Note: the PDK is modified. The flow below ran on IHP SG13G2 with a modified .lib file, in which the cells' delays, pin capacitances and power were randomly rescaled. The results are therefore not those of the original IHP SG13G2. The other PDK files (.lef, .gds, wire RC) are unchanged.

==> src/rtl/mem_arb_pkg.sv <==
// Shared definitions for the main-memory port arbiter.
//   - default address/data widths and starvation limit
//   - arbiter state encoding
//   - owner encoding (which requester holds / last held the port)
package mem_arb_pkg;

    localparam int unsigned DEF_AW         = 16;
    localparam int unsigned DEF_DW         = 16;
    localparam int unsigned DEF_STARVE_MAX = 4;

    typedef enum logic [1:0] {
        StIdle  = 2'd0,
        StIssue = 2'd1,
        StResp  = 2'd2
    } arb_state_e;

    localparam logic OWN_CPU = 1'b0;
    localparam logic OWN_TR  = 1'b1;

endpackage

==> src/rtl/arb_starve_counter.sv <==
// Saturating count of consecutive arbitrations the transfer side lost to the CPU.
//   clk     in   system clock
//   rst_n   in   synchronous reset, active low
//   inc     in   transfer requested but the CPU won this arbitration
//   clr     in   transfer won, or no transfer request (clr has priority)
//   at_max  out  count has reached STARVE_MAX; transfer must win next
module arb_starve_counter #(
    parameter int unsigned STARVE_MAX = 4
) (
    input  logic clk,
    input  logic rst_n,
    input  logic inc,
    input  logic clr,
    output logic at_max
);

    localparam int unsigned CW = (STARVE_MAX < 1) ? 1 : $clog2(STARVE_MAX + 1);

    logic [CW-1:0] count_q, count_d;

    assign at_max = (count_q == CW'(STARVE_MAX));

    always_comb begin
        count_d = count_q;
        if (clr) begin
            count_d = '0;
        end else if (inc && !at_max) begin
            count_d = count_q + CW'(1);
        end
    end

    always_ff @(posedge clk) begin
        if (!rst_n) begin
            count_q <= '0;
        end else begin
            count_q <= count_d;
        end
    end

endmodule

==> src/rtl/mem_port_arbiter.sv <==
// Shares the single synchronous main-memory port between the CPU (REM/RDM path)
// and the memory/disk transfer engine. CPU has fixed priority except when a
// locked transfer burst holds the port or the transfer side has starved.
//   clk, rst_n                          clock, synchronous active-low reset
//   req_c/we_c/addr_c/wdata_c           CPU request (held until ack_c)
//   ack_c/rdata_c/wait_c                CPU completion pulse, read data, stall
//   req_t/we_t/addr_t/wdata_t/lock_t    transfer request and burst lock
//   ack_t/rdata_t                       transfer completion pulse, read data
//   mem_addr/mem_data/mem_we            registered memory command
//   mem_q                               memory read data (one cycle after address)
//   owner                               0 = CPU, 1 = transfer (last/current grant)
module mem_port_arbiter
    import mem_arb_pkg::*;
#(
    parameter int unsigned AW         = DEF_AW,
    parameter int unsigned DW         = DEF_DW,
    parameter int unsigned STARVE_MAX = DEF_STARVE_MAX
) (
    input  logic          clk,
    input  logic          rst_n,
    input  logic          req_c,
    input  logic          we_c,
    input  logic [AW-1:0] addr_c,
    input  logic [DW-1:0] wdata_c,
    output logic          ack_c,
    output logic [DW-1:0] rdata_c,
    output logic          wait_c,
    input  logic          req_t,
    input  logic          we_t,
    input  logic [AW-1:0] addr_t,
    input  logic [DW-1:0] wdata_t,
    input  logic          lock_t,
    output logic          ack_t,
    output logic [DW-1:0] rdata_t,
    output logic [AW-1:0] mem_addr,
    output logic [DW-1:0] mem_data,
    output logic          mem_we,
    input  logic [DW-1:0] mem_q,
    output logic          owner
);

    arb_state_e    state_q, state_d;
    logic          owner_q, owner_d;
    logic [AW-1:0] mem_addr_q, mem_addr_d;
    logic [DW-1:0] mem_data_q, mem_data_d;
    logic          mem_we_q, mem_we_d;

    logic in_resp;
    logic eff_req_c, eff_req_t;
    logic lock_hold;
    logic grant_c, grant_t;
    logic starve_inc, starve_clr, starve_at_max;

    arb_starve_counter #(
        .STARVE_MAX (STARVE_MAX)
    ) u_starve (
        .clk    (clk),
        .rst_n  (rst_n),
        .inc    (starve_inc),
        .clr    (starve_clr),
        .at_max (starve_at_max)
    );

    always_comb begin
        state_d    = state_q;
        owner_d    = owner_q;
        mem_addr_d = mem_addr_q;
        mem_data_d = mem_data_q;
        mem_we_d   = 1'b0;
        starve_inc = 1'b0;
        starve_clr = 1'b0;
        grant_c    = 1'b0;
        grant_t    = 1'b0;

        // The requester being acked this cycle is not re-granted in the same cycle.
        in_resp   = (state_q == StResp);
        eff_req_c = req_c & ~(in_resp & (owner_q == OWN_CPU));
        eff_req_t = req_t & ~(in_resp & (owner_q == OWN_TR));

        // A locked burst keeps the port even in the ack cycle where req_t is masked:
        // nobody is granted then, and the transfer side wins from IDLE next cycle.
        lock_hold = (owner_q == OWN_TR) & lock_t & req_t;

        if (lock_hold) begin
            grant_t = eff_req_t;
        end else if (starve_at_max && eff_req_t) begin
            grant_t = 1'b1;
        end else if (eff_req_c) begin
            grant_c = 1'b1;
        end else if (eff_req_t) begin
            grant_t = 1'b1;
        end

        unique case (state_q)
            StIdle, StResp: begin
                if (!lock_hold) begin
                    if (grant_c && eff_req_t) begin
                        starve_inc = 1'b1;
                    end else begin
                        starve_clr = 1'b1;
                    end
                end
                if (grant_c) begin
                    state_d    = StIssue;
                    owner_d    = OWN_CPU;
                    mem_addr_d = addr_c;
                    mem_data_d = wdata_c;
                    mem_we_d   = we_c;
                end else if (grant_t) begin
                    state_d    = StIssue;
                    owner_d    = OWN_TR;
                    mem_addr_d = addr_t;
                    mem_data_d = wdata_t;
                    mem_we_d   = we_t;
                end else begin
                    state_d = StIdle;
                end
            end
            StIssue: begin
                state_d = StResp;
            end
            default: begin
                state_d = StIdle;
            end
        endcase
    end

    always_ff @(posedge clk) begin
        if (!rst_n) begin
            state_q    <= StIdle;
            owner_q    <= OWN_CPU;
            mem_addr_q <= '0;
            mem_data_q <= '0;
            mem_we_q   <= 1'b0;
        end else begin
            state_q    <= state_d;
            owner_q    <= owner_d;
            mem_addr_q <= mem_addr_d;
            mem_data_q <= mem_data_d;
            mem_we_q   <= mem_we_d;
        end
    end

    // Acks decode registered state only, so wait_c has no path from req_c back to req_c.
    assign ack_c    = (state_q == StResp) & (owner_q == OWN_CPU);
    assign ack_t    = (state_q == StResp) & (owner_q == OWN_TR);
    assign wait_c   = req_c & ~ack_c;
    assign rdata_c  = mem_q;
    assign rdata_t  = mem_q;
    assign mem_addr = mem_addr_q;
    assign mem_data = mem_data_q;
    assign mem_we   = mem_we_q;
    assign owner    = owner_q;

endmodule
==> config.mk <==
export PLATFORM = ihp-sg13g2
export DESIGN_NAME = mem_port_arbiter
export DESIGN_NICKNAME = d
export VERILOG_FILES = /design/src/rtl/mem_arb_pkg.sv /design/src/rtl/arb_starve_counter.sv /design/src/rtl/mem_port_arbiter.sv
export SDC_FILE = /design/constraint.sdc
export NUM_CORES = 1
export LEC_CHECK = 0
export ABC_AREA = 1
export BUFFER_PORTS_ARGS = -buffer_cell sg13g2_buf_4
export CORE_MARGIN = 24
export CORE_UTILIZATION = 40
export CTS_CLUSTER_SIZE = 6
export DETAILED_ROUTE_END_ITERATION = 8
export GPL_TIMING_DRIVEN = 0
export LIB_FILES = /design/modified/sg13g2_stdcell_typ_1p20V_25C.lib
export PLACE_DENSITY = 0.82
export SKIP_LAST_GASP = 1
export SLEW_MARGIN = 5
export SYNTH_ARGS = -nofsm -noshare
export SYNTH_HDL_FRONTEND = slang
export SYNTH_SLANG_ARGS = --single-unit
==> constraint.sdc <==
create_clock -name clk -period 2.8 [get_ports clk]
set_input_delay 0.56 -clock clk [delete_from_list [all_inputs] [get_ports clk]]
set_output_delay 0.56 -clock clk [all_outputs]
set_load 0.01 [all_outputs]
==> ihp-sg13g2_excerpts/config.mk <==
# Some lines of ihp-sg13g2/config.mk
# A value set with ?= is a default, which the design's own settings replace.
export DONT_USE_CELLS += \
sg13g2_lgcp_1 \
sg13g2_sighold \
sg13g2_slgcp_1 \
sg13g2_dfrbp_2
export IO_PLACER_V ?= Metal2
export IO_PLACER_H ?= Metal3
export MIN_ROUTING_LAYER    ?= Metal2
export MAX_ROUTING_LAYER    ?= Metal5
==> ihp-sg13g2_excerpts/tech.lef <==
# Some lines of ihp-sg13g2/lef/sg13g2_tech.lef
LAYER Metal2
  TYPE ROUTING ;
  DIRECTION VERTICAL ;
  PITCH 0.48 ;
  WIDTH 0.20 ;
END Metal2
LAYER Metal3
  TYPE ROUTING ;
  DIRECTION HORIZONTAL ;
  PITCH 0.42 ;
  WIDTH 0.20 ;
END Metal3
LAYER Metal4
  TYPE ROUTING ;
  DIRECTION VERTICAL ;
  PITCH 0.48 ;
  WIDTH 0.20 ;
END Metal4
LAYER Metal5
  TYPE ROUTING ;
  DIRECTION HORIZONTAL ;
  PITCH 0.42 ;
  WIDTH 0.20 ;
END Metal5
# Some lines of ihp-sg13g2/lef/sg13g2_stdcell.lef
SITE CoreSite
  CLASS CORE ;
  SIZE 0.48 BY 3.78 ;
END CoreSite
==> ihp-sg13g2_excerpts/setRC.tcl <==
# Some lines of ihp-sg13g2/setRC.tcl
# Resistance in kohm and capacitance in pF, per um of wire. Final timing uses extracted values instead.
set_layer_rc -layer Metal2 -resistance 2.53519E-03 -capacitance 1.69121E-04
set_layer_rc -layer Metal3 -resistance 1.54329E-03 -capacitance 1.82832E-04
set_layer_rc -layer Metal4 -resistance 6.31424E-04 -capacitance 1.66454E-04
set_layer_rc -layer Metal5 -resistance 6.84051E-04 -capacitance 8.57431E-05
set_wire_rc -signal -resistance 2.07259E-03 -capacitance 1.73072E-04
set_wire_rc -clock -resistance 2.48603E-03 -capacitance 1.44812E-04
==> ihp-sg13g2_excerpts/modified/cells.lib <==
/* Modified .lib (not the original IHP SG13G2 values) */
/* An excerpt, not the whole library; the values are the modified ones that the flow read. It holds,
   for a selection of cell families, the type with the most total area after synthesis (run 1). It
   also covers part of the worst setup path after synthesis (run 1). Delay tables are given for some
   arcs of that path, cut to the rows and columns near its slews and loads. Where several tables fit
   an arc's edges, the slowest sets its delay; tables that set no delay on this path are left out.
   The other tables are samples, cut to their first index points. Everything else is left out. */
/* /design/modified/sg13g2_stdcell_typ_1p20V_25C.lib (modified) */
library (sg13g2_stdcell_typ_1p20V_25C) {
  delay_model : table_lookup;
  capacitive_load_unit (1,pf);
  leakage_power_unit : "1pW";
  time_unit : "1ns";
  voltage_unit : "1V";
  nom_voltage : 1.2;
  power_lut_template (POWER_7x7ds1) {
    variable_1 : input_transition_time;
    variable_2 : total_output_net_capacitance;
  }
  lu_table_template (TIMING_DELAY_7x7ds1) {
    variable_1 : input_net_transition;
    variable_2 : total_output_net_capacitance;
  }
  power_lut_template (passive_POWER_7x1ds1) {
    variable_1 : input_transition_time;
  }
  cell (sg13g2_a21oi_1) {
    area : 9.072;
    cell_leakage_power : 80.1339;
    pin (Y) {
      direction : "output";
      function : "!((A1*A2)+B1)";
      timing () {
        related_pin : "B1";
        timing_sense : negative_unate;
        timing_type : combinational;
        when : "(A1 * !A2)";
        cell_rise (TIMING_DELAY_7x7ds1) {
          index_1 ("0.0186, 0.0966");
          index_2 ("0.001, 0.0234");
          values ( \
            "0.0628376, 0.252592", \
            "0.101493, 0.302629" \
          );
        }
      }
    }
    pin (A1) {
      direction : "input";
      capacitance : 0.00379754;
    }
    pin (A2) {
      direction : "input";
      capacitance : 0.00384236;
    }
    pin (B1) {
      direction : "input";
      capacitance : 0.00362665;
    }
  }
  cell (sg13g2_buf_1) {
    area : 7.2576;
    cell_leakage_power : 90.4599;
    pin (X) {
      direction : "output";
      function : "A";
    }
    pin (A) {
      direction : "input";
      capacitance : 0.00258026;
    }
  }
  cell (sg13g2_buf_8) {
    area : 23.5872;
    pin (X) {
      direction : "output";
      function : "A";
      timing () {
        related_pin : "A";
        timing_sense : positive_unate;
        timing_type : combinational;
        cell_fall (TIMING_DELAY_7x7ds1) {
          index_1 ("0.0186, 0.0966");
          index_2 ("0.001, 0.1872");
          values ( \
            "0.0643016, 0.131156", \
            "0.102202, 0.17029" \
          );
        }
      }
    }
    pin (A) {
      direction : "input";
      capacitance : 0.00976499;
    }
  }
  cell (sg13g2_dfrbpq_1) {
    area : 48.9888;
    cell_leakage_power : 413.518;
    pin (Q) {
      direction : "output";
      function : "IQ";
      timing () {
        related_pin : "CLK";
        timing_sense : non_unate;
        timing_type : rising_edge;
        cell_rise (TIMING_DELAY_7x7ds1) {
          index_1 ("0.0186, 0.0966");
          index_2 ("0.001, 0.0234");
          values ( \
            "0.181322, 0.257005", \
            "0.224904, 0.301254" \
          );
        }
      }
    }
    pin (CLK) {
      direction : "input";
      capacitance : 0.00315744;
      internal_power () {
        rise_power (passive_POWER_7x1ds1) {
          index_1 ("0.0186, 0.0966");
          values ( \
            "0.0079537, 0.00767556" \
          );
        }
      }
    }
    pin (D) {
      direction : "input";
      capacitance : 0.00161837;
    }
    pin (RESET_B) {
      direction : "input";
      capacitance : 0.00579879;
    }
    ff (IQ,IQN) {
      clear : "RESET_B'";
      clocked_on : "CLK";
      next_state : "D";
    }
  }
  cell (sg13g2_inv_1) {
    area : 5.4432;
    cell_leakage_power : 39.692;
    pin (Y) {
      direction : "output";
      function : "!(A)";
      timing () {
        related_pin : "A";
        timing_sense : negative_unate;
        timing_type : combinational;
        cell_rise (TIMING_DELAY_7x7ds1) {
          index_1 ("0.0186, 0.0966, 0.174");
          index_2 ("0.001, 0.0234, 0.039");
          values ( \
            "0.0226212, 0.0933866, 0.140951", \
            "0.0438167, 0.140117, 0.189576", \
            "0.0544052, 0.177133, 0.232361" \
          );
        }
      }
    }
    pin (A) {
      direction : "input";
      capacitance : 0.00301082;
    }
  }
  cell (sg13g2_nand2_1) {
    area : 7.2576;
    cell_leakage_power : 42.2477;
    pin (Y) {
      direction : "output";
      function : "!(A*B)";
      timing () {
        related_pin : "A";
        timing_sense : negative_unate;
        timing_type : combinational;
        cell_rise (TIMING_DELAY_7x7ds1) {
          index_1 ("0.0186, 0.0966, 0.174");
          index_2 ("0.001, 0.0234, 0.039");
          values ( \
            "0.0256713, 0.0981521, 0.147008", \
            "0.0493873, 0.14635, 0.196949", \
            "0.0612226, 0.184538, 0.24118" \
          );
        }
        cell_fall (TIMING_DELAY_7x7ds1) {
          index_1 ("0.0186, 0.0966");
          index_2 ("0.001, 0.0234, 0.039");
          values ( \
            "0.0340687, 0.14028, 0.212308", \
            "0.0598123, 0.187127, 0.2601" \
          );
        }
      }
      internal_power () {
        related_pin : "B";
        rise_power (POWER_7x7ds1) {
          index_1 ("0.0186, 0.0966");
          index_2 ("0.001, 0.0234");
          values ( \
            "0.00153452, 0.00165058", \
            "0.00141451, 0.0015435" \
          );
        }
      }
    }
    pin (A) {
      direction : "input";
      capacitance : 0.00409802;
    }
    pin (B) {
      direction : "input";
      capacitance : 0.00422893;
    }
  }
  cell (sg13g2_nand2_2) {
    area : 10.8864;
    pin (Y) {
      direction : "output";
      function : "!(A*B)";
      timing () {
        related_pin : "A";
        timing_sense : negative_unate;
        timing_type : combinational;
        cell_fall (TIMING_DELAY_7x7ds1) {
          index_1 ("0.0186, 0.0966");
          index_2 ("0.001, 0.0468, 0.078");
          values ( \
            "0.0313677, 0.14519, 0.220333", \
            "0.0549905, 0.19197, 0.268026" \
          );
        }
      }
    }
    pin (A) {
      direction : "input";
      capacitance : 0.0079401;
    }
    pin (B) {
      direction : "input";
      capacitance : 0.00811264;
    }
  }
  cell (sg13g2_nand3_1) {
    area : 9.072;
    pin (Y) {
      direction : "output";
      function : "!(A*B*C)";
      timing () {
        related_pin : "B";
        timing_sense : negative_unate;
        timing_type : combinational;
        cell_fall (TIMING_DELAY_7x7ds1) {
          index_1 ("0.0186, 0.0966");
          index_2 ("0.001, 0.0234");
          values ( \
            "0.0602457, 0.213167", \
            "0.08961, 0.252063" \
          );
        }
      }
      timing () {
        related_pin : "C";
        timing_sense : negative_unate;
        timing_type : combinational;
        cell_rise (TIMING_DELAY_7x7ds1) {
          index_1 ("0.0186, 0.0966, 0.174");
          index_2 ("0.001, 0.0234");
          values ( \
            "0.0354669, 0.10836", \
            "0.0697816, 0.157739", \
            "0.0895861, 0.197974" \
          );
        }
      }
    }
    pin (A) {
      direction : "input";
      capacitance : 0.00408927;
    }
    pin (B) {
      direction : "input";
      capacitance : 0.00427348;
    }
    pin (C) {
      direction : "input";
      capacitance : 0.00423042;
    }
  }
  cell (sg13g2_nor2b_1) {
    area : 9.072;
    cell_leakage_power : 62.5238;
    pin (Y) {
      direction : "output";
      function : "!(A+!B_N)";
      timing () {
        related_pin : "A";
        timing_sense : negative_unate;
        timing_type : combinational;
        cell_rise (TIMING_DELAY_7x7ds1) {
          index_1 ("0.0186, 0.0966, 0.174");
          index_2 ("0.001, 0.0234, 0.039");
          values ( \
            "0.0406203, 0.193301, 0.296994", \
            "0.0669922, 0.233864, 0.337689", \
            "0.0812087, 0.272322, 0.377785" \
          );
        }
      }
      internal_power () {
        related_pin : "B_N";
        rise_power (POWER_7x7ds1) {
          index_1 ("0.0186, 0.0966, 0.174");
          index_2 ("0.001, 0.0234, 0.039");
          values ( \
            "0.00427852, 0.00444254, 0.00443083", \
            "0.00418083, 0.00439076, 0.00448263", \
            "0.00414812, 0.00434095, 0.00434764" \
          );
        }
      }
    }
    pin (A) {
      direction : "input";
      capacitance : 0.00409287;
    }
    pin (B_N) {
      direction : "input";
      capacitance : 0.0031723;
    }
  }
  cell (sg13g2_o21ai_1) {
    area : 9.072;
    cell_leakage_power : 60.7872;
    pin (Y) {
      direction : "output";
      function : "!((A1+A2)*B1)";
      timing () {
        related_pin : "A1";
        timing_sense : negative_unate;
        timing_type : combinational;
        cell_rise (TIMING_DELAY_7x7ds1) {
          index_1 ("0.0186, 0.0966");
          index_2 ("0.001, 0.0234");
          values ( \
            "0.0895676, 0.29966", \
            "0.127767, 0.343083" \
          );
        }
      }
    }
    pin (A1) {
      direction : "input";
      capacitance : 0.00448416;
    }
    pin (A2) {
      direction : "input";
      capacitance : 0.004443;
    }
    pin (B1) {
      direction : "input";
      capacitance : 0.00426881;
    }
  }
  cell (sg13g2_tiehi) {
    area : 7.2576;
    cell_leakage_power : 24.3878;
    pin (L_HI) {
      direction : "output";
      function : "1";
    }
  }
}
Results with the modified .lib:
* Yosys cells after proc, flatten, opt, wreduce, memory -nomap -nowiden
Cells that the tools add are included.
Storage, ports and cells: word-level logic and storage cells 54, register bits after elaboration 39, output and inout port bits 69, bits of input ports 87
Cells by class: add/sub/neg operators 1, muxes and demuxes 24, bitwise logic cells 10, equality and inequality tests 3, reduce and logical (&&, ||, !) cells 10
Operators with widths (count):
- 2-to-1 mux 16 bit | 4
- 2-to-1 mux 1 bit | 19
- bitwise AND 1 bit | 6
- NOT 1 bit | 4
- one-hot mux 2 bit (2 select lines) | 1
- AND reduction 2 bit | 2
- OR reduction 2 bit | 2
- adder 3 x 1 -> 3 bit, second input constant | 1
- equality test 3 bit, second input constant | 1
- logical AND 1 bit | 3
- equality test 2 x 1 -> 1 bit, second input constant | 1
- equality test 2 bit, second input constant | 1
- logical NOT 2 bit | 1
- nonzero test 2 bit | 1
- logical NOT 1 bit | 1

* Longest topological paths before layout
Gate-level depths: netlist (run 1).
depth after elaboration 12, depth in mapped cells 10, depth with buffers taken out 9

* Hierarchy
From an unflattened synthesis (run 1), not the netlist that was laid out.
Second synthesis, totals: cell total of the unflattened synthesis 369, area total of the unflattened synthesis 4548.7 um^2
Modules (own cells, without submodules):
- mem_port_arbiter | cells each 349, area each 4262.0 um^2, times used 1, sequential area each 1763.6 um^2
- arb_starve_counter | cells each 20, area each 286.7 um^2, times used 1, sequential area each 147.0 um^2

* Worst setup path after synthesis (run 1)
No wires, ideal clock.
path kind input to register, start input lock_t, end register mem_addr_q[0] (netlist: mem_addr[0]), required time 2648 ps, path slack 1274 ps, setup time 152 ps, stages 9, arrival 1374 ps, buffers on the path 2, cell sequence nand3_1 > nand3_1 > nand2_1 > nand2_2 > buf_8 > buf_8 > nand2b_1 > nand2_1 > a21oi_1
Between the ends: cells in the longest elaborated chain, start to end 5, elaborated cells between the ends (all ways) 7, those cells by class mux (3); bitwise (2); reduce/logical (2)
Ends and longest elaborated chain:
- start: declaration | RTL line mem_port_arbiter.sv:32 | input logic lock_t,
- bitwise AND 1 bit (*) (2 in series) | RTL line mem_port_arbiter.sv:82 | lock_hold = (owner_q == OWN_TR) & lock_t & req_t;
- 2-to-1 mux 1 bit | RTL line mem_port_arbiter.sv:84 | if (lock_hold) begin
- nonzero test 2 bit (no line)
- AND reduction 2 bit (no line)
- end signal: assignment | RTL line mem_port_arbiter.sv:138 | mem_addr_q <= mem_addr_d;
- end: declaration | RTL line mem_port_arbiter.sv:44 | logic [AW-1:0] mem_addr_q, mem_addr_d;
Every way passes the cells marked *; elsewhere a longest branch is shown, timed or not. A chain may end at the register's enable or synchronous reset.

* Worst setup path after layout (run 1)
start register state_q[0], end register mem_addr_q[12] (netlist: mem_addr[12])
Between the ends: cells in the longest elaborated chain, start to end 10, elaborated cells between the ends (all ways) 20, those cells by class eq/ne (1); mux (8); bitwise (6); reduce/logical (5)
Ends and longest elaborated chain:
- start: declaration | RTL line mem_port_arbiter.sv:42 | arb_state_e state_q, state_d;
- start signal: assignment | RTL line mem_port_arbiter.sv:130 | state_q <= StIdle;
- start signal: assignment | RTL line mem_port_arbiter.sv:136 | state_q <= state_d;
- equality test 2 bit | RTL line mem_port_arbiter.sv:76, mem_port_arbiter.sv:94
- bitwise AND 1 bit | RTL line mem_port_arbiter.sv:78 | eff_req_t = req_t & ~(in_resp & (owner_q == OWN_TR));
- NOT 1 bit | RTL line mem_port_arbiter.sv:78
- bitwise AND 1 bit | RTL line mem_port_arbiter.sv:78
- 2-to-1 mux 1 bit | RTL line mem_port_arbiter.sv:90 | end else if (eff_req_t) begin
- 2-to-1 mux 1 bit | RTL line mem_port_arbiter.sv:88 | end else if (eff_req_c) begin
- 2-to-1 mux 1 bit | RTL line mem_port_arbiter.sv:86 | end else if (starve_at_max && eff_req_t) begin
- 2-to-1 mux 1 bit | RTL line mem_port_arbiter.sv:84
- nonzero test 2 bit (no line)
- AND reduction 2 bit (no line)
Parallel ways exist; a longest one is shown, timed or not.

* Use of the excerpt's cells after synthesis (run 1)
Cells by type:
- dfrbpq_1 | count 39, total area 1910.6 um^2
- nand2_1 | count 81, total area 587.9 um^2
- nor2b_1 | count 37, total area 335.7 um^2
- a21oi_1 | count 34, total area 308.4 um^2
- buf_1 | count 36, total area 261.3 um^2
- buf_8 | count 4, total area 94.3 um^2
- nand3_1 | count 7, total area 63.5 um^2
- inv_1 | count 11, total area 59.9 um^2
- nand2_2 | count 2, total area 21.8 um^2
- o21ai_1 | count 2, total area 18.1 um^2
- tiehi | count 1, total area 7.3 um^2
- other types (8) | count 81, total area 700.4 um^2
- total | count 335, total area 4369.1 um^2

* Worst setup path after synthesis (run 1), arc by arc
No wires, ideal clock.
Launch: path kind input to register, arrival at the input port 0.5600 ns
Arcs:
- nand3_1 | pins C to Y, transitions fall to rise, input transition 0.0000 ns, fanout 2, output load 0.0076 pF, cell delay 0.0478 ns
- nand3_1 | pins B to Y, transitions rise to fall, input transition 0.0637 ns, fanout 3, output load 0.0146 pF, cell delay 0.1731 ns
- nand2_1 | pins A to Y, transitions fall to rise, input transition 0.1659 ns, fanout 2, output load 0.0122 pF, cell delay 0.1204 ns
- nand2_2 | pins A to Y, transitions rise to fall, input transition 0.0965 ns, fanout 2, output load 0.0125 pF, cell delay 0.0895 ns
- buf_8 | pins A to X, transitions fall to fall, input transition 0.0697 ns, fanout 10, output load 0.0520 pF, cell delay 0.1076 ns
- buf_8 | pins A to X, transitions fall to fall, input transition 0.0370 ns, fanout 10, output load 0.0418 pF, cell delay 0.0880 ns
- nand2b_1 | pins B to Y, transitions fall to rise, input transition 0.0323 ns, fanout 1, output load 0.0042 pF, cell delay 0.0455 ns
- nand2_1 | pins A to Y, transitions rise to fall, input transition 0.0384 ns, fanout 1, output load 0.0035 pF, cell delay 0.0532 ns
- a21oi_1 | pins B1 to Y, transitions fall to rise, input transition 0.0603 ns, fanout 1, output load 0.0016 pF, cell delay 0.0888 ns
At the end point: arrival 1.3739 ns, required time 2.6477 ns, path slack 1.2738 ns

Results with the modified .lib:
==> impl_metrics.csv, run 1 <==
group,metric,value,unit
status,status,"completed",
layout,area_delta_synth_final,58.1,%
global_routing,grt_first_pass_wirelength,19500,µm
timing,worst_pin_slew,0.272,ns
critical_path,crit_type,"flop to flop",
place,numPortBuffers,138,
timing,rsz0062_at_grt,"false",
detailed_routing,ant_nets,0,
detailed_routing,drt_iter0_markers,120,
synth,ys_seq_area_share,43.7,%
detailed_routing,drc_errors,0,
die,die_w,153,µm
clocking,htree_levels,3,
global_routing,grt_remaining_overflow,0,
synth,yosysWarnings,1,
timing,drv_fanout,0,
power,vdd_drop_max,2.42,mV
critical_path,cp-end-kind,"flop",
critical_path,worst-path-max-fanout,8,
layout,fin_nets,626,
global_routing,grt_util_all_layers,7.68,%
global_routing,use_metal2,19.2,%
layout,final_util,67.5,%
layout,regArea,1910,µm²
clocking,cts_resized,0,
detailed_routing,num_vias,2498,
layout,multiInputGateArea,1920,µm²
clocking,postCtsSetupBuffers,0,
global_routing,grt_use_metal4,0,%
die,num_tap_cells,0,
power,p_per_area,170,nW/µm²
timing,fin_setup_tns,0,ns
die,fp-row-count,26,
clocking,path_clk_slew,0.04,ns
timing,hold_viol,0,
min_path,hold_depth,1,
timing,fmax,0.480,GHz
timing,finalSetupViolCount,0,
critical_path,arrival,2.16,ns
critical_path,startpoint_type,"flop",
synth,yosysUniqueCellTypes,19,
clocking,holdBufCountCts,0,
detailed_routing,routed_wl,13100,µm
layout,drive_gt1_share,30.9,%
timing,finalCritPeriodShare,74.4,%
clocking,cts_sinks,39,
power,leakage,143,nW
layout,fillers,551,
clocking,clk_path_buf_depth,2,
detailed_routing,via_per_inst,4.64,
timing,max-slew-margin-rel,89.1,%
clocking,cts-root-buf,"buf_4",
synth,postSynthCellCount,335,
die,die-height,153,µm
die,core_area,10200,µm²
global_routing,grt_pass1_vias,2706,
clocking,cts_inserted_buffers,9,
timing,worst_clock_skew,0.00357,ns
layout,antenna_cells,0,
clocking,cts_tree,"done",
timing,period_minus_slack,2.08,ns
min_path,hold_class,"flop to flop",
run,maxCapViolations,0,
critical_path,reg2reg_depth,11,
detailed_routing,drtPass1Iterations,4,
die,ioPinCount,156,
global_routing,grt_max_degree,9,
critical_path,cp.required,2.88,ns
place,place_ws,0.510,ns
global_routing,use_metal3,12.3,%
synth,synth_seq_cells,39,
power,total_power,0.00118,W
clocking,clk_latency,0.24,ns
place,place.gp.congestion,0.625,
die,start_util,42.7,%
detailed_routing,wl_per_cell,24.3,µm
synth,syn_area,4370,µm²
timing,slew_viol_final,0,
die,dieArea,23300,µm²
timing,setup_slack,0.716,ns
global_routing,grt_antenna_before_repair,0,
synth,avgSynthCellArea,13.0,µm²
global_routing,busiest_layer,"Metal2",
place,hpwl,11400,µm
-- synthesized netlist by cell type --
cell type | instances | area (µm²)
nand2_1 | 81 | 588
dfrbpq_1 | 39 | 1910
nor2b_1 | 37 | 336
buf_1 | 36 | 261
nor2_1 | 35 | 254
a21oi_1 | 34 | 308
nand2b_1 | 32 | 290
inv_1 | 11 | 59.9
buf_2 | 7 | 63.5
nand3_1 | 7 | 63.5
buf_8 | 4 | 94.3
buf_4 | 3 | 43.5
nand2_2 | 2 | 21.8
o21ai_1 | 2 | 18.1
inv_4 | 1 | 10.9
nor2b_2 | 1 | 12.7
nor3_1 | 1 | 9.07
nor3_2 | 1 | 16.3
tiehi | 1 | 7.26
-- power breakdown --
group          switching, W  total [W]  internal [W]
combinational      0.000181   0.000341      0.000159
sequential        0.0000218   0.000612      0.000590
clock              0.000137   0.000223     0.0000859
-- kinds of logic after synthesis --
logic type             count (synthesis)  share of synthesized area, %
other                                  1                         0.166
and+or+nand+nor                      197                          36.4
buffers and inverters                 62                          12.2
DFF                                   39                          43.7
AOI/OAI and AO/OA                     36                          7.48
-- critical path, cell delays in order (launching register included) --
cell and delay, ns:
dfrbpq_1 0.29, inv_4 0.09, nand3_1 0.17, nand3_1 0.16, nand2_1 0.17, nand2_2 0.09
buf_8 0.09, buf_1 0.22, buf_4 0.18, buf_1 0.21, nor2_1 0.11, a21oi_1 0.12
-- registers in the layout, indices dropped and copies added, names as in the netlist --
signal	cells
mem_addr	16
mem_data	16
u_starve.count_q	3
state_q	2
mem_we	1
owner	1
-- area by class of cell --
| type | count | area share, % |
|---|---|---|
| plain buffers | 50 | 6.70 |
| clock buffers | 9 | 1.89 |
| clock inverters | 1 | 0.0788 |
| inverters | 12 | 1.02 |
| multi-input cells | 233 | 27.8 |
| flip-flops and latches | 39 | 27.7 |
| tie cells | 39 | 4.10 |
| repair buffers | 155 | 30.8 |
-- per-stage QoR --
stage / cells / instance area (µm²) / hold WS (ns)
5_1_grt: 538 / 6910 / 0.373
4_1_cts: 538 / 6910 / 0.362
6_report: 538 / 6910 / 0.363
3_5_place_dp: 528 / 6770 / 0.346
3_3_place_gp: 511 / 6650 / 0.339
2_1_floorplan: 373 / 4640 / 0.318
-- layer usage --
metal | routed length (µm) | share of wire, % | up-vias
Metal2 | 7070 | 54 | 1082
Metal1 | - | - | 1396
Metal5 | 0 | 0 | -
Metal4 | 116 | 0.89 | 0
Metal3 | 5880 | 45 | 20
-- path summary, 6_finish.rpt --
| kind | slack [ns] | start | end |
|---|---|---|---|
| worst max-delay path | 0.72 | state_q[0] | mem_addr[12] |
| worst min register to register | 0.36 | state_q[1] | state_q[1] |
| worst max register to register | 0.72 | state_q[0] | mem_addr[12] |
| worst min-delay path | 0.36 | state_q[1] | state_q[1] |
-- cells in the final DEF (no fill, tap or decap), drive strengths merged --
cell type and n:
buf 214, nand2 83, dfrbpq 39, tiehi 39, nor2b 38, nor2 35, a21oi 34, nand2b 32
inv 13, nand3 7, o21ai 2, nor3 2
(Power assumes the default switching activity.)
==> run 2: changes to the inputs <==
--- a/config.mk
+++ b/config.mk
@@ -5,7 +5,7 @@
 export SDC_FILE = /design/constraint.sdc
 export NUM_CORES = 1
 export LEC_CHECK = 0
-export ABC_AREA = 1
+export ABC_AREA = 0
 export BUFFER_PORTS_ARGS = -buffer_cell sg13g2_buf_4
 export CORE_MARGIN = 24
 export CORE_UTILIZATION = 40
@@ -13,7 +13,7 @@
 export DETAILED_ROUTE_END_ITERATION = 8
 export GPL_TIMING_DRIVEN = 0
 export LIB_FILES = /design/modified/sg13g2_stdcell_typ_1p20V_25C.lib
-export PLACE_DENSITY = 0.82
+export PLACE_DENSITY = 0.83
 export SKIP_LAST_GASP = 1
 export SLEW_MARGIN = 5
 export SYNTH_ARGS = -nofsm -noshare
==> constraint.sdc (replaced) <==
create_clock -name clk -period 2.1 [get_ports clk]
set_input_delay 0.42 -clock clk [delete_from_list [all_inputs] [get_ports clk]]
set_output_delay 0.42 -clock clk [all_outputs]
set_load 0.01 [all_outputs]
Results with the modified .lib:
==> impl_metrics.csv, run 2 <==
group,metric,value,unit
place,place.gp.congestion,0.634,
critical_path,cp-end-kind,"flop",
layout,antenna_cells,0,
critical_path,arrival,2.06,ns
min_path,hold_depth,3,
place,place_ws,-0.180,ns
clocking,cts-root-buf,"buf_4",
global_routing,grt_max_degree,9,
clocking,clk_latency,0.24,ns
power,p_per_area,220,nW/µm²
power,vdd_drop_max,2.19,mV
timing,drv_fanout,0,
detailed_routing,wl_per_cell,25.2,µm
detailed_routing,route.metal4.wl,199,µm
detailed_routing,drtPass1Iterations,4,
global_routing,grt_pass1_vias,2294,
timing,period_minus_slack,1.96,ns
global_routing,grt_remaining_overflow,0,
synth,yosys-top-cells-area,"dfrbpq_1 (46%), mux2_1 (14%), a21o_1 (10%), nor2_1 (6.1%), buf_1 (5.6%)",
place,numPortBuffers,138,
clocking,cts_sinks,39,
timing,slew_viol_final,0,
clocking,clk_path_buf_depth,2,
layout,final_cell_area,6650,µm²
die,start_util,41.6,%
clocking,path_clk_slew,0.05,ns
place,place_area,6510,µm²
critical_path,reg2reg_depth,9,
die,core_area,10000,µm²
layout,fin_nets,542,
die,die_w,150,µm
synth,synth_top_area_share,46.0,%
layout,drive_gt1_share,35.9,%
detailed_routing,drc_errors,0,
layout,multiInputGateArea,1610,µm²
timing,holdWs,0.399,ns
global_routing,grt_util_all_layers,6.81,%
clocking,holdBufCountCts,0,
timing,rsz0062_at_grt,"false",
die,fp-row-count,26,
synth,yosysUniqueCellTypes,27,
timing,worst_clock_skew,0.00461,ns
die,die-height,150,µm
timing,worst_pin_slew,0.297,ns
layout,mostFrequentLayoutCell,"buf_4",
timing,finalSetupViolCount,0,
synth,synth_seq_cells,39,
layout,layout_common_cells,"buf_4 (153), inv_1 (40), buf_1 (40)",
die,ioPinCount,156,
clocking,htree_levels,3,
status,status,"completed",
synth,ys_seq_area_share,46.0,%
critical_path,worst-path-max-fanout,8,
clocking,cts_inserted_buffers,9,
synth,synthTopCellsByCount,"dfrbpq_1 (39), inv_1 (39), nor2_1 (35), a21o_1 (33), mux2_1 (33)",
min_path,hold_class,"input port to flop",
timing,finalCritPeriodShare,93.1,%
synth,yosysTopAreaCell,"dfrbpq_1",
synth,syn_area,4160,µm²
timing,hold_viol,0,
clocking,postCtsSetupBuffers,0,
die,num_tap_cells,0,
detailed_routing,via_per_inst,4.65,
critical_path,cp.required,2.20,ns
detailed_routing,dr_wl_metal3,5470,µm
synth,postSynthCellCount,258,
layout,regArea,1910,µm²
timing,max-slew-margin-rel,88.2,%
detailed_routing,wl_metal2,5770,µm
synth,avgSynthCellArea,16.1,µm²
run,maxCapViolations,0,
critical_path,r2r_slack,0.14,ns
critical_path,startpoint_type,"flop",
die,dieArea,22500,µm²
detailed_routing,drt_iter0_markers,87,
timing,fmax,0.511,GHz
timing,setup_slack,0.145,ns
global_routing,grt_antenna_before_repair,0,
detailed_routing,ant_nets,0,
power,leakage,149,nW
layout,fillers,496,
critical_path,crit_type,"flop to flop",
synth,dominantRegCellSynth,"dfrbpq_1",
detailed_routing,routed_wl,11400,µm
clocking,cts_tree,"done",
global_routing,grt_first_pass_wirelength,16300,µm
place,hpwl,10100,µm
synth,yosysWarnings,1,
layout,area_delta_synth_final,59.9,%
detailed_routing,num_vias,2110,
-- run 2: cell count changes in the layout (fill, tap and decap cells not counted), sizes merged, moves of 4 or more --
cell / delta
a21o: +33
a21oi: -29
buf: -13
inv: +27
mux2: +33
nand2: -79
nand2b: -30
nand3: -5
nor2b: -37
o21ai: +4
-- run 2: layout make-up --
class | count | share of cell area (%)
Buffer | 44 | 6.28
Clock buffer | 9 | 1.97
Clock inverter | 1 | 0.0819
Inverter | 39 | 3.19
Multi-Input combinational cell | 135 | 24.2
Sequential cell | 39 | 28.7
Tie cell | 39 | 4.26
Timing Repair Buffer | 148 | 31.3
-- run 2: report_power, final --
group          total [W]  internal [W]  switching [W]
clock network   0.000291      0.000114       0.000177
registers       0.000808      0.000781      0.0000266
logic           0.000363      0.000192       0.000170
-- run 2: cell families after synthesis --
family,Yosys count,share of synthesized area (%)
buf+inv,83,15.1
simple gates,56,11.0
compound gates,45,13.0
flops,39,46.0
mux,33,14.4
xor+xnor,1,0.349
other cells,1,0.175
-- run 2: critical path: stages, from the launching register on --
cell,delay (ns)
dfrbpq_1,0.29
and2_1,0.25
nand2_1,0.12
nand3_1,0.08
buf_4,0.11
buf_2,0.17
buf_4,0.15
buf_1,0.23
mux2_1,0.25
a21o_1,0.17
-- run 2: per-layer routing --
layer   vias up  share of wire, %  global-route usage (%)
Metal1     1179                 -                       -
Metal2      904                50                    16.7
Metal3       27                48                    11.2
Metal4        0               1.7                       0
Metal5        -                 0                       0
-- run 2: what timing repair did --
action,in CTS,in global routing
gates resized for setup,1,1
endpoints found under the hold margin,0,0
setup endpoints to repair,20,2
-- run 2: worst paths after layout --
path	to	startpoint
setup reg to reg	mem_data[13]	owner
hold / removal	owner	rst_n
setup / recovery	mem_data[13]	owner
hold reg to reg	state_q[1]	state_q[1]
-- run 2: through the flow --
step / setup TNS, ns / std cells / utilization [%] / total power, W
finish: 0 / 454 / 66.5 / 0.00146
CTS: 0 / 454 / 66.5 / 0.00149
floorplan: 0 / 296 / - / 0.000989
detailed placement: -3.63 / 444 / 65.1 / 0.00118
global route: 0 / 454 / 66.5 / 0.00155
global placement: 0 / 434 / 64.4 / 0.00117
==> run 3: changes to the inputs <==
--- a/config.mk
+++ b/config.mk
@@ -5,7 +5,7 @@
 export SDC_FILE = /design/constraint.sdc
 export NUM_CORES = 1
 export LEC_CHECK = 0
-export ABC_AREA = 0
+export ABC_AREA = 1
 export BUFFER_PORTS_ARGS = -buffer_cell sg13g2_buf_4
 export CORE_MARGIN = 24
 export CORE_UTILIZATION = 40
@@ -13,7 +13,7 @@
 export DETAILED_ROUTE_END_ITERATION = 8
 export GPL_TIMING_DRIVEN = 0
 export LIB_FILES = /design/modified/sg13g2_stdcell_typ_1p20V_25C.lib
-export PLACE_DENSITY = 0.83
+export PLACE_DENSITY = 0.82
 export SKIP_LAST_GASP = 1
 export SLEW_MARGIN = 5
 export SYNTH_ARGS = -nofsm -noshare
Results with the modified .lib:
==> impl_metrics.csv, run 3 (synthesized netlist as in run 1, its figures left out) <==
group,metric,value,unit
status,status,"completed",
timing,drv_fanout,0,
layout,area_delta_synth_final,58.7,%
critical_path,r2r_slack,0.23,ns
timing,period_minus_slack,1.87,ns
die,fp-row-count,26,
critical_path,crit_type,"flop to flop",
critical_path,cp.required,2.18,ns
detailed_routing,via_per_inst,4.65,
timing,hold_viol,0,
critical_path,startpoint_type,"flop",
critical_path,worst-path-max-fanout,8,
global_routing,grt_antenna_before_repair,0,
detailed_routing,ant_nets,0,
clocking,clk_latency,0.24,ns
global_routing,grt_first_pass_wirelength,19500,µm
clocking,path_clk_slew,0.04,ns
layout,fillers,544,
detailed_routing,routed_wl,13100,µm
clocking,htree_levels,3,
min_path,hp-start,"state_q[1]",
layout,drive_gt1_share,32.0,%
min_path,hold_depth,1,
layout,layout_common_cells,"buf_4 (150), nand2_1 (81), buf_1 (49)",
die,dieArea,23300,µm²
timing,rsz0062_at_grt,"false",
global_routing,grt_max_degree,9,
timing,max-slew-margin-rel,89.8,%
die,start_util,42.7,%
layout,mostFrequentLayoutCell,"buf_4",
clocking,cts-root-buf,"buf_4",
detailed_routing,drc_errors,0,
place,dp_cells,528,
place,place_area,6770,µm²
layout,antenna_cells,0,
clocking,clk_path_buf_depth,2,
detailed_routing,drtPass1Iterations,4,
die,die_w,153,µm
clocking,cts_inserted_buffers,9,
die,die-height,153,µm
die,num_tap_cells,0,
detailed_routing,num_vias,2509,
run,maxCapViolations,0,
layout,fin_cells,540,
power,vdd_drop_max,3.23,mV
global_routing,grt_util_all_layers,7.68,%
detailed_routing,wl_per_cell,24.2,µm
timing,worst_clock_skew,0.00278,ns
global_routing,grt_pass1_vias,2706,
critical_path,r2r_end,"mem_addr[9]",
die,core_area,10200,µm²
timing,slew_viol_final,0,
timing,finalCritPeriodShare,89.3,%
layout,fin_nets,628,
min_path,min_to,"state_q[1]",
power,p_per_area,227,nW/µm²
timing,fmax,0.533,GHz
place,numPortBuffers,138,
critical_path,reg2reg_depth,12,
place,hpwl,11400,µm
critical_path,cp-end-kind,"flop",
clocking,cts_sinks,39,
power,leakage,143,nW
layout,final_util,67.7,%
timing,finalSetupViolCount,0,
critical_path,reg2reg_from,"state_q[0]",
min_path,hold_class,"flop to flop",
timing,worst_pin_slew,0.256,ns
global_routing,grt_remaining_overflow,0,
detailed_routing,drt_iter0_markers,115,
layout,final_cell_area,6930,µm²
die,ioPinCount,156,
critical_path,arrival,1.96,ns
place,place.gp.congestion,0.625,
clocking,cts_tree,"done",
run 3: cell types whose count changed in the layout (fill, tap and decap cells not counted), moves of 3 or more:
cell / before / now
o21ai_1: 6 / 2
mux2_1: 33 / 0
nor2b_1: 1 / 37
a21o_1: 33 / 0
inv_1: 40 / 12
buf_4: 153 / 150
buf_1: 40 / 49
nand2b_1: 2 / 32
a21oi_1: 4 / 34
buf_2: 5 / 13
nand2_1: 4 / 81
nand3_1: 2 / 7
run 3: worst max path at each step:
stage                     startpoint           end  slack [ns]
final                     state_q[0]   mem_addr[9]        0.23
after global routing           owner   mem_data[5]        0.02
after CTS                 state_q[0]  mem_data[15]        0.05
after detailed placement       req_t  mem_addr[12]       -0.05
after global placement         req_t   mem_addr[9]        0.52
after floorplan               lock_t   mem_addr[0]        0.71
run 3: where the power goes:
group / switching (W) / internal, W
clock: 0.000185 / 0.000115
combinational: 0.000242 / 0.000214
sequential: 0.0000291 / 0.000787
total: 0.000457 / 0.00112
run 3: cell type report:
type | instances | area (µm²) | share of cell area [%]
sequential | 39 | 1910 | 27.6
clock buffer | 9 | 131 | 1.88
multi-input combinational | 233 | 1920 | 27.7
tie | 39 | 283 | 4.08
clock inverter | 1 | 5.44 | 0.0785
inverter | 12 | 70.8 | 1.02
buffer | 50 | 463 | 6.67
timing repair buffer | 157 | 2150 | 31.0
run 3: worst max-delay path, cell delays in order (launching register included):
cell and delay (ns):
dfrbpq_2 0.28, inv_4 0.08, nand3_1 0.08, nand2_1 0.15, inv_1 0.10, nand2_1 0.10, nand2_2 0.11, buf_8 0.10
buf_1 0.19, buf_2 0.15, buf_2 0.15, nand2_1 0.10, a21oi_1 0.14
run 3: metrics by stage:
stage	setup WS [ns]	total power [W]	setup TNS, ns	hold WS [ns]
after global placement	0.524	0.00126	0	0.339
after CTS	0.0499	0.00159	0	0.362
after global routing	0.0176	0.00167	0	0.373
after floorplan	0.714	0.00106	0	0.318
final	0.225	0.00157	0	0.362
after detailed placement	-0.0497	0.00128	-0.392	0.346
run 3: repair_timing:
item | CTS | global route
endpoints found under the setup margin | 2 | 27
gates resized for setup | 1 | 6
setup buffers | 0 | 2
pin swaps | 0 | 1
hold buffers | 0 | 0
run 3: per-layer routing:
metal | routed length [µm] | part of all wire [%] | GRT usage, % | vias up
Metal5 | 0 | 0 | 0 | -
Metal4 | 78 | 0.60 | 0 | 0
Metal3 | 5920 | 45 | 12.3 | 15
Metal2 | 7080 | 54 | 19.2 | 1091
Metal1 | - | - | - | 1403
